## src/rtl/cla_stream_accumulator.sv

```systemverilog
// rtl/cla_stream_accumulator.sv - stream accumulator driving an external CLA adder; macro CLA_ACC_SAT_EN selects saturate-on-wrap
module cla_stream_accumulator #(
    parameter int NBIT  = 7,
    parameter int CNT_W = 8
) (
    input  logic             clk,
    input  logic             rst_n,
    input  logic             in_valid,
    output logic             in_ready,
    input  logic [NBIT-1:0]  in_data,
    input  logic             in_last,
    output logic [NBIT-1:0]  add_a,
    output logic [NBIT-1:0]  add_b,
    input  logic [NBIT-1:0]  add_s,
    output logic             out_valid,
    input  logic             out_ready,
    output logic [NBIT-1:0]  out_data,
    output logic [CNT_W-1:0] out_count,
    output logic             out_ovf
);
    localparam logic [1:0] ST_IDLE  = 2'd0;
    localparam logic [1:0] ST_ACCUM = 2'd1;
    localparam logic [1:0] ST_HOLD  = 2'd2;

    localparam logic [CNT_W-1:0] CNT_ONE = {{(CNT_W-1){1'b0}}, 1'b1};

    logic [1:0]       state;
    logic [1:0]       state_nxt;
    logic [NBIT-1:0]  acc;
    logic [CNT_W-1:0] count;
    logic             ovf;
    logic             beat;
    logic             wrap;
    logic             release_result;
    logic [NBIT-1:0]  acc_load;

    // Operands are refused only while a finished result waits downstream.
    assign in_ready       = (state != ST_HOLD);
    assign out_valid      = (state == ST_HOLD);
    assign beat           = in_valid & in_ready;
    assign release_result = out_valid & out_ready;

    // The adder sees the running sum and the offered operand, or zero when idle.
    assign add_a = acc;
    assign add_b = in_valid ? in_data : '0;

    // An unsigned sum smaller than its accumulator input means the add wrapped.
    assign wrap = (add_s < add_a);

`ifdef CLA_ACC_SAT_EN
    assign acc_load = wrap ? '1 : add_s;
`else
    assign acc_load = add_s;
`endif

    assign out_data  = acc;
    assign out_count = count;
    assign out_ovf   = ovf;

    // Next-state decode: a last beat closes the stream, acceptance reopens it.
    always_comb begin
        state_nxt = state;
        case (state)
            ST_IDLE, ST_ACCUM: begin
                if (beat) begin
                    state_nxt = in_last ? ST_HOLD : ST_ACCUM;
                end
            end
            ST_HOLD: begin
                if (out_ready) begin
                    state_nxt = ST_IDLE;
                end
            end
            default: state_nxt = ST_IDLE;
        endcase
    end

    // State register.
    always_ff @(posedge clk or negedge rst_n) begin
        if (!rst_n) begin
            state <= ST_IDLE;
        end else begin
            state <= state_nxt;
        end
    end

    // Accumulator, beat counter and sticky wrap flag; cleared when the result leaves.
    always_ff @(posedge clk or negedge rst_n) begin
        if (!rst_n) begin
            acc   <= '0;
            count <= '0;
            ovf   <= 1'b0;
        end else if (release_result) begin
            acc   <= '0;
            count <= '0;
            ovf   <= 1'b0;
        end else if (beat) begin
            acc   <= acc_load;
            count <= (count == '1) ? count : count + CNT_ONE;
            ovf   <= ovf | wrap;
        end
    end

endmodule

```

## config.mk

```make
export PLATFORM = asap7
export DESIGN_NAME = cla_stream_accumulator
export DESIGN_NICKNAME = d
export VERILOG_FILES = /design/src/rtl/cla_stream_accumulator.sv
export SDC_FILE = /design/constraint.sdc
export NUM_CORES = 1
export LEC_CHECK = 0
export BUFFER_PORTS_ARGS = -buffer_cell BUFx2_ASAP7_75t_R
export CAP_MARGIN = 40
export CORE_UTILIZATION = 53
export CORNER = BC
export DETAILED_ROUTE_END_ITERATION = 8
export HOLD_SLACK_MARGIN = 10.0
export PLACE_DENSITY_LB_ADDON = 0.25
export SLEW_MARGIN = 30
export SYNTH_ARGS = -nofsm -noshare
export SYNTH_HDL_FRONTEND = slang
export SYNTH_SLANG_ARGS = --single-unit
export TNS_END_PERCENT = 5
```

## constraint.sdc

```tcl
# times in ps, capacitances in fF
create_clock -name clk -period 338 [get_ports clk]
set_input_delay 67.6 -clock clk [delete_from_list [all_inputs] [get_ports clk]]
set_output_delay 67.6 -clock clk [all_outputs]
set_load 5 [all_outputs]
```

After elaboration in Yosys (flattened, before gate mapping). Cells that the tools add are included.

Logic and storage cells: 33. Latch bits: 0. Input bits: 19. Output and inout port bits: 32. Memories kept: 0. Register bits after elaboration: 18. Bits in writable memories: 0. ROM bits: 0.

Divide/modulo/power cells: 0. Add/subtract/negate cells: 1. Mux-type cells: 12. Reduce and logical (&&, ||, !) cells: 5. Multipliers: 0. $lt $le $gt $ge: 1. Bitwise logic cells: 3. Shift operators: 0. Eq/ne operators: 7.

Operators with widths (count): 8-bit two-way mux (3); 7-bit two-way mux (3); 8-bit by 1-bit adder with 8-bit output, second input constant (1); 8-bit == test, second input constant (1); 7-bit < comparator (1); 2-bit two-way mux (3); 2-bit inequality test, second input constant (3); 2-bit one-hot mux with 2 select lines (1); 2-bit AND reduction (2); 1-bit bitwise AND (2); 2-bit by 1-bit == test with 1-bit output, second input constant (1); 2-bit == test, second input constant (1); 2-bit zero test (1); 1-bit two-way mux (2); 2-bit by 1-bit inequality test with 1-bit output, second input constant (1); 2-bit nonzero test (1); 2-bit OR reduction (1); 1-bit bitwise OR (1).

Logic depth before layout (Yosys ltp). Gate-level depths: netlist (run 1).

Depth after elaboration: 4. Depth in mapped cells: 5. Gate-level depth less buffers: 4.

Worst setup path before layout (run 1). OpenSTA, ideal clock, no wires.

Path kind: in2out. Start: in in_valid. End: out add_b[5]. Data required time: 270.4 ps. Path buffers: 2. Path slack: 135.9 ps. Arrival: 134.5 ps. Cell stages on the path: 3. Cell sequence: BUFx2 BUFx2 AND2x2.

Cells in the longest elaborated chain, start to end: 1.

Ends and longest elaborated chain: start, declared (RTL line 8) `input logic in_valid,`; 7-bit two-way mux (RTL line 45) `assign add_b = in_valid ? in_data : '0;`; end, declared (RTL line 13) `output logic [NBIT-1:0] add_b,`.

No other way between the ends.

Final worst setup path (run 1).
Start: reg state[1]. End: out in_ready.

Cells in the longest elaborated chain, start to end: 1.

Ends and longest elaborated chain: start, declared (RTL line 27) `logic [1:0] state;`; start signal, assigned (RTL line 83) `state <= state_nxt;`; 2-bit inequality test (RTL line 38) `assign in_ready = (state != ST_HOLD);`; end, declared (RTL line 9) `output logic in_ready,`.

No other way between the ends.

==> results of run 1 <==
-- stage by stage --
stage / setup WS, ps / hold slack (ps) / area, µm²
6_report: 108.2 / 38.35 / 20.66
5_1_grt: 102.9 / 37.45 / 20.66
4_1_cts: 109.5 / 39.10 / 20.66
3_5_place_dp: 132.2 / 50.84 / 20.44
3_3_place_gp: 133.6 / 49.00 / 20.44
2_1_floorplan: 135.9 / 50.70 / 16.49
-- per-layer routing --
layer  vias to the layer above  track usage, %  routed length (µm)
M5                           0           3.843                  22
M7                           -               0                   0
M1                         503               -                   -
M3                          99           15.42                 164
M4                          29           3.841                  47
M6                           0               0                   0
M2                         695           15.52                 113
-- power by group through the flow --
| stage | clock network (W) | registers [W] | logic (W) |
|---|---|---|---|
| floorplan | 0 | 0.000109 | 0.000123 |
| global placement | 0 | 0.000111 | 0.000157 |
| detailed placement | 0 | 0.000111 | 0.000159 |
| CTS | 0.0000359 | 0.000109 | 0.000159 |
| global route | 0.0000383 | 0.000111 | 0.000164 |
| finish | 0.0000358 | 0.000109 | 0.000158 |
-- cells in the mapped netlist --
cell type,number,area share [%]
AO32x1,9,6.7
OR3x1,2,1.1
NOR2x1,4,2.2
AO22x1,1,0.83
AO221x1,2,1.9
DFFASRHQNx1,18,43
BUFx2,9,4.2
NOR3x1,1,1.0
AOI21x1,2,1.5
BUFx6f,1,0.93
INVx1,22,6.1
AND5x1,1,0.74
OAI22x1,1,0.93
NAND2x1,7,3.9
OAI21x1,1,0.74
INVx2,1,0.37
OA211x2,5,3.7
TIEHIx1,1,0.28
OA31x2,1,1.4
OR4x1,2,1.3
OA221x2,1,1.5
AND2x2,7,3.9
OA21x2,3,1.9
AO21x1,7,3.9
AND3x2,5,3.2
AOI211x1,1,1.1
AND3x1,1,0.56
MAJx2,1,0.83
-- logic make-up (layout without fill, tap and decap cells) --
kind of cell / after synthesis / count (layout) / share of synthesized area, %
compound gates: 34 / 34 / 26.02
fa+ha+maj: 1 / 1 / 0.8333
buf+inv: 33 / 76 / 11.57
flops: 18 / 18 / 43.33
other cells: 1 / 18 / 0.2778
simple gates: 30 / 30 / 17.96
-- sequential cells by signal (all words and copies together), names as in the netlist --
name / cells
out_ovf: 1
add_a: 7
out_count: 8
state: 2
-- final cells by class --
| cell class | count | area, µm² | share of cell area (%) |
|---|---|---|---|
| sequential | 18 | 6.823 | 33.03 |
| timing repair buffer | 50 | 3.645 | 17.64 |
| inverter | 23 | 1.021 | 4.940 |
| tie | 18 | 0.7873 | 3.811 |
| multi-input combinational | 65 | 7.057 | 34.16 |
| clock buffer | 3 | 0.2187 | 1.059 |
| tap | 38 | 1.108 | 5.363 |
-- final timing paths --
kind | start | to | slack, ps | cells after the start
setup reg to reg | out_count[0] | out_count[3] | 150 | 4
hold / removal | rst_n | out_count[0] | 38 | 1
min in group clk | add_s[0] | add_a[0] | 49 | 2
setup / recovery | state[1] | in_ready | 108 | 3
hold reg to reg | out_count[7] | out_count[7] | 50 | 2
max in group asynchronous | rst_n | out_ovf | 286 | 1
-- critical path: stages, from the launching register on --
cell and delay [ps]:
DFFASRHQNx1 58, NOR2x1 28, INVx2 19, BUFx2 23
-- cell usage in the layout, fill, tap and decap left out --
cell type | synthesis | layout
AND3x1 | 1 | 1
OA211x2 | 5 | 5
AOI21x1 | 2 | 2
AO221x1 | 2 | 2
INVx2 | 1 | 1
AND5x1 | 1 | 1
AO32x1 | 9 | 9
NOR2x1 | 4 | 4
DFFASRHQNx1 | 18 | 18
OA31x2 | 1 | 1
AND2x2 | 7 | 7
OA21x2 | 3 | 3
NAND2x1 | 7 | 7
AO21x1 | 7 | 7
TIEHIx1 | 1 | 18
OAI21x1 | 1 | 1
NOR3x1 | 1 | 1
AOI211x1 | 1 | 1
MAJx2 | 1 | 1
OR3x1 | 2 | 2
OA221x2 | 1 | 1
INVx1 | 22 | 22
OR4x1 | 2 | 2
OAI22x1 | 1 | 1
AND3x2 | 5 | 5
AO22x1 | 1 | 1
BUFx2 | 9 | 53
==> reports/metrics.cfg, run 1 <==
[synth]
synth-seq-cells=18
syn_area_um2=15.75
synth_cell_types=28
ys_warn_count=1
syn_inst=117
avgSynthCellArea_um2=0.1346
seq_area_frac_synth_pct=43.33

[route]
drt_iter0_drc=18
first_pass_iters=2
vias=1326
drt-vias-per-instance=6.167
wl_um=347
wl_per_cell_um=1.614
drc_errors=0
drt.antenna.violating_nets=0

[timing]
setup_viol=0
slew_violations=0
rsz0062_at_grt=false
hold_viol=0
period_share_pct=67.98
fmax_mhz=4352
relSlewSlack_pct=81.58
skew_ps=2.450
fin_setup_tns_ps=0
fin_crit_ps=229.8
tightest_slew_ps=58.96

[die]
io_pins=51
start_util_pct=56.84
rows=19
die_h_um=7.450
core_um2=27.70
die_width_um=7.450
die-area_um2=55.50

[layout]
postLayoutCoreUtil_pct=74.58
nets=198
n_fill_cell=154
stdcell_count=215
drive_gt1_share_pct=43.50
diodes=0
syn2layout_area_growth_pct=31.21

[pwr]
clkPwrFrac_pct=11.8
power.total_w=0.0003030
p_sw_share_pct=44.58
p_sw_w=0.0001351
leakage_nw=9.144
vdd_drop_max_mv=8.140
internal_power_w=0.0001679
p_seq_share_pct=36.1
p_comb_share_pct=52.1
powerDensity_nw_per_um2=14670

[grt]
overflow=0
grt_max_degree=20
grt_pass1_vias=1320
grt_pass1_wl_um=578
gr-usage-all-layers_pct=7.848

[setup_path]
end_kind=output pin
worstPathArrival_ps=162
critical_path_class=reg2out
startpoint_type=register
cp_max_fo=8
required_ps=270

[clocking]
htreeDepth=1
cts_buffer_depth=2
clockRootBuffer=BUFx2
cts.sinks=18
clk_pin_slew_worst_paths_ps=22
numCtsBuffers=3
clock_latency_ps=33
cts_tree=built
postCtsSetupRepairBufs=0
holdBufCountCts=0
cts_resized=0

[placed_design]
dp_hpwl_um=283.6
port-buffer-count=50
numPlacedInstances=212
finalWeightedCongestion=0.5562

[status]
run_status=completed

[min_path]
hp-class=in2async

[run]
maxCapViolCount=0

No activity file was read; power rests on OpenSTA's default activity.
==> inputs of run 2 (changes only) <==
ABC_AREA = 1   (was not set)
CORE_UTILIZATION = 45   (was 53)
clock period = 208 ps   (was 338 ps; I/O delays follow)
==> reports/metrics.cfg, run 2 <==
[status]
run_status=completed

[grt]
grt_pass1_wl_um=595
overflow=0
grt_pass1_vias=1361
grt_max_degree=19
gr-usage-all-layers_pct=6.808

[timing]
relSlewSlack_pct=81.07
rsz0062_at_grt=false
fin_crit_ps=198.5
setup_viol=0
hold_viol=0
hold_ws_ps=12.52
tightest_slew_ps=60.59
fmax_mhz=5039
period_share_pct=95.42
slew_violations=0
fin_setup_tns_ps=0
skew_ps=2.355

[layout]
stdcell_count=247
final_cell_mix=BUFx2 (53), NAND2x1 (27), INVx1 (21)
final_cell_area_um2=23.28
largest_reg_flops=8
syn2layout_area_growth_pct=32.09
layout_commonest_cell=BUFx2
drive_gt1_share_pct=41.38
diodes=0
nets=223

[synth]
yosys-top-cells-count=NAND2x1 (27), INVx1 (21), DFFASRHQNx1 (18)
syn_inst=138
synth_xor_area_share_pct=1.820
synth_flop_cell=DFFASRHQNx1
synth_area_leaders=DFFASRHQNx1 (39%), NAND2x1 (13%), AO32x1 (5.3%), INVx1 (5.2%), AND2x2 (5.0%)
synth-adder-area-share_pct=2.233
synth-seq-cells=18
synth_comb_area_leader=simple AND/OR/NAND/NOR gates
syn_area_um2=17.63
seq_area_frac_synth_pct=38.71
ys_warn_count=1
synth_top_area_cell=DFFASRHQNx1
async_reset_ff_share_pct=100.0
yosys.area_share.simple_pct=33.50
synth_cell_types=23
avgSynthCellArea_um2=0.1277
synth_most_common_cell=NAND2x1
synth_top_cell_area_share_pct=38.71
synth_compound_area_share_pct=13.32

[pwr]
clkPwrFrac_pct=13.4
p_seq_share_pct=32.3
p_comb_share_pct=54.4
p_sw_share_pct=47.26
powerDensity_nw_per_um2=26240
leakage_nw=11.46
p_sw_w=0.0002888
vdd_drop_max_mv=5.548
internal_power_w=0.0003222
power.total_w=0.0006109

[route]
dr_wl_m4_um=39
vias=1359
wl_m2_um=130
wl_um=357
drc_errors=0
drt.antenna.violating_nets=0
dr_wl_m3_um=160
drt-vias-per-instance=5.502
wl_per_cell_um=1.445
drt_iter0_drc=44
first_pass_iters=2

[placed_design]
finalWeightedCongestion=0.5100
placed_area_um2=22.80
numPlacedInstances=242
port-buffer-count=50
dp_hpwl_um=296.4

[clocking]
postCtsSetupRepairBufs=0
htreeDepth=1
cts_buffer_depth=2
cts_tree=built
clk_pin_slew_worst_paths_ps=23
holdBufCountCts=0
numCtsBuffers=3
cts_resized=0
cts.sinks=18
clock_latency_ps=33
clockRootBuffer=BUFx2

[setup_path]
critPathMaxStageDelay_ps=51
rrSetupSlack_ps=20
critical_path_class=reg2out
startpoint_type=register
required_ps=166
cp_max_fo=8
end_kind=output pin
cp_slowest_cell=DFFASRHQNx1
cp_cell_sequence=INVx2 -> NOR2x2 -> INVx1 -> BUFx2
worstPathArrival_ps=157

[die]
rows=22
start_util_pct=47.79
die_width_um=8.258
io_pins=51
core_um2=36.89
die_h_um=8.258
die-area_um2=68.19

[run]
maxCapViolCount=0

[min_path]
hp-class=in2async

==> run 2: cells by family after synthesis <==
| kind of cell | count (synthesis) |
|---|---|
| compound gates | 20 |
| xor+xnor | 2 |
| fa+ha+maj | 3 |
| buf+inv | 34 |
| flops | 18 |
| other cells | 1 |
| simple gates | 60 |
==> run 2: stage by stage <==
stage | setup slack (ps) | utilization [%]
2_1_floorplan | 33.84 | -
3_3_place_gp | 28.02 | 61.82
3_5_place_dp | 23.85 | 61.82
4_1_cts | 6.268 | 62.89
5_1_grt | 1.740 | 63.12
6_report | 9.535 | 63.12
==> run 2: worst max-delay path, delay by kind of cell, from the launching register on <==
kind | cells | cell delay [ps]
buffers and inverters | 3 | 59
flip-flops | 1 | 51
AND/OR/NAND/NOR | 1 | 12
==> run 2: layout make-up <==
type | count | area, µm²
flip-flops and latches | 18 | 6.823
multi-input cells | 85 | 8.967
fillers | 230 | 13.60
tie cells | 18 | 0.7873
inverters | 26 | 1.210
repair buffers | 52 | 3.820
well taps | 44 | 1.283
clock buffers | 4 | 0.3937
==> run 2: power by group through the flow <==
stage	Sequential [W]	Combinational, W	Clock [W]
after floorplan	0.000198	0.000263	0
after global placement	0.000200	0.000329	0
after detailed placement	0.000201	0.000332	0
after CTS	0.000198	0.000333	0.0000824
after global routing	0.000200	0.000347	0.0000858
final	0.000197	0.000332	0.0000816
==> run 2: worst paths after layout <==
path	startpoint	to	depth (start not counted)
min in group clk	in_last	state[1]	2
max in group asynchronous	rst_n	add_a[4]	1
setup reg to reg	state[1]	out_count[1]	6
hold / removal	rst_n	out_count[2]	1
hold reg to reg	add_a[0]	add_a[0]	2
setup / recovery	state[0]	in_ready	4
==> run 2: metal layers <==
metal / GRT usage [%] / vias to the layer above / part of all wire [%]
M1: - / 541 / -
M2: 16.00 / 694 / 36
M3: 12.32 / 95 / 45
M4: 1.904 / 29 / 11
M5: 3.351 / 0 / 7.8
M6: 0 / 0 / 0
M7: 0 / - / 0
==> inputs of run 3 (changes only) <==
CORE_ASPECT_RATIO = 1.25   (was not set)
==> reports/metrics.cfg, run 3 (synthesized netlist as in run 2, its figures left out) <==
[status]
run_status=completed

[setup_path]
cp_max_fo=8
worstPathArrival_ps=158
critPathMaxStageDelay_ps=51
cp-startpoint=state[0]
cp-endpoint=in_ready
end_kind=output pin
required_ps=166
timing.rr.start=state[1]
rrSetupSlack_ps=20
cp_slowest_cell=DFFASRHQNx1
cp_cell_sequence=INVx2 -> NOR2x2 -> INVx1 -> BUFx2
r2r_end=out_count[5]
critical_path_class=reg2out
rr_worst_depth=6
startpoint_type=register

[layout]
diodes=0
drive_gt1_share_pct=41.38
n_fill_cell=216
syn2layout_area_growth_pct=33.09
nets=223
final_cell_mix=BUFx2 (53), NAND2x1 (27), INVx1 (21)
stdcell_count=253
largest_reg_flops=8
layout_commonest_cell=BUFx2

[placed_design]
pre_cts_slack_ps=23.75
port-buffer-count=50
dp_hpwl_um=292.7
numPlacedInstances=248
finalWeightedCongestion=0.5525

[pwr]
vdd_drop_max_mv=10.66
powerDensity_nw_per_um2=26080
leakage_nw=11.46
power.total_w=0.0006118

[clocking]
cts_tree=built
clock_latency_ps=34
htreeDepth=1
cts.sinks=18
numCtsBuffers=3
clk_pin_slew_worst_paths_ps=24
clockRootBuffer=BUFx2
cts_buffer_depth=2
holdBufCountCts=0

[die]
die_h_um=8.996
io_pins=51
rows=25
die_width_um=7.597
start_util_pct=46.95
die-area_um2=68.34
core_um2=37.54

[grt]
grt_pass1_vias=1370
overflow=0
grt_pass1_wl_um=595
grt_max_degree=19
gr-usage-all-layers_pct=6.694

[route]
wl_per_cell_um=1.395
drc_errors=0
vias=1330
wl_um=353
drt.antenna.violating_nets=0
first_pass_iters=4
drt-vias-per-instance=5.257
drt_iter0_drc=23

[timing]
fmax_mhz=5010
relSlewSlack_pct=81.18
setup_viol=0
hold_ws_ps=11.65
slew_violations=0
period_share_pct=95.96
hold_viol=0
setup_ws_ps=8.409
skew_ps=2.851
rsz0062_at_grt=false
fin_setup_tns_ps=0
fin_crit_ps=199.6
tightest_slew_ps=60.23

[run]
maxCapViolCount=0

[min_path]
hp-class=in2async

-- run 3: cell counts in the layout (fill, tap and decap cells not counted) --
Identical to the previous run, type by type.
-- run 3: what timing repair did --
action,CTS,global route
setup endpoints to repair,0,1
setup buffers,0,1
gates resized for setup,0,0
-- run 3: per-layer routing --
layer | up-vias | GRT usage, % | wire, µm
M7 | - | 0 | 0
M6 | 0 | 0 | 0
M5 | 0 | 2.998 | 17
M4 | 21 | 4.356 | 50
M3 | 82 | 13.69 | 175
M2 | 686 | 11.80 | 110
M1 | 541 | - | -
-- run 3: layout make-up --
class / count / area, µm² / share of cell area (%)
Inverter: 26 / 1.210 / 5.158
Tie cell: 18 / 0.7873 / 3.356
Tap cell: 50 / 1.458 / 6.215
Clock buffer: 4 / 0.3937 / 1.678
Multi-Input combinational cell: 85 / 8.967 / 38.22
Sequential cell: 18 / 6.823 / 29.09
Timing Repair Buffer: 52 / 3.820 / 16.28
-- run 3: worst min path at each step --
| stage | to | slack [ps] | depth (start not counted) |
|---|---|---|---|
| floorplan | add_a[0] | 25 | 0 |
| CTS | out_count[4] | 12 | 1 |
| global route | out_count[3] | 11 | 1 |
| global placement | state[0] | 44 | 1 |
| detailed placement | state[0] | 45 | 1 |
| finish | out_count[4] | 12 | 1 |
-- run 3: through the flow --
step | util (%) | area [µm²]
final | 62.49 | 23.46
after global routing | 62.49 | 23.46
after CTS | 62.25 | 23.37
after detailed placement | 61.20 | 22.98
after global placement | 61.20 | 22.98
after floorplan | - | 18.37
-- run 3: critical path, delay by kind of cell (launching register included) --
| kind | cells | cell delay (ps) |
|---|---|---|
| flip-flops | 1 | 51 |
| buffers and inverters | 3 | 60 |
| AND/OR/NAND/NOR | 1 | 12 |
-- run 3: power by group --
group           total, W  switching (W)  leakage [nW]  internal [W]
logic           0.000331       0.000207          9.15      0.000125
clock network  0.0000832      0.0000421         0.283     0.0000411
registers       0.000198      0.0000410          2.02      0.000157
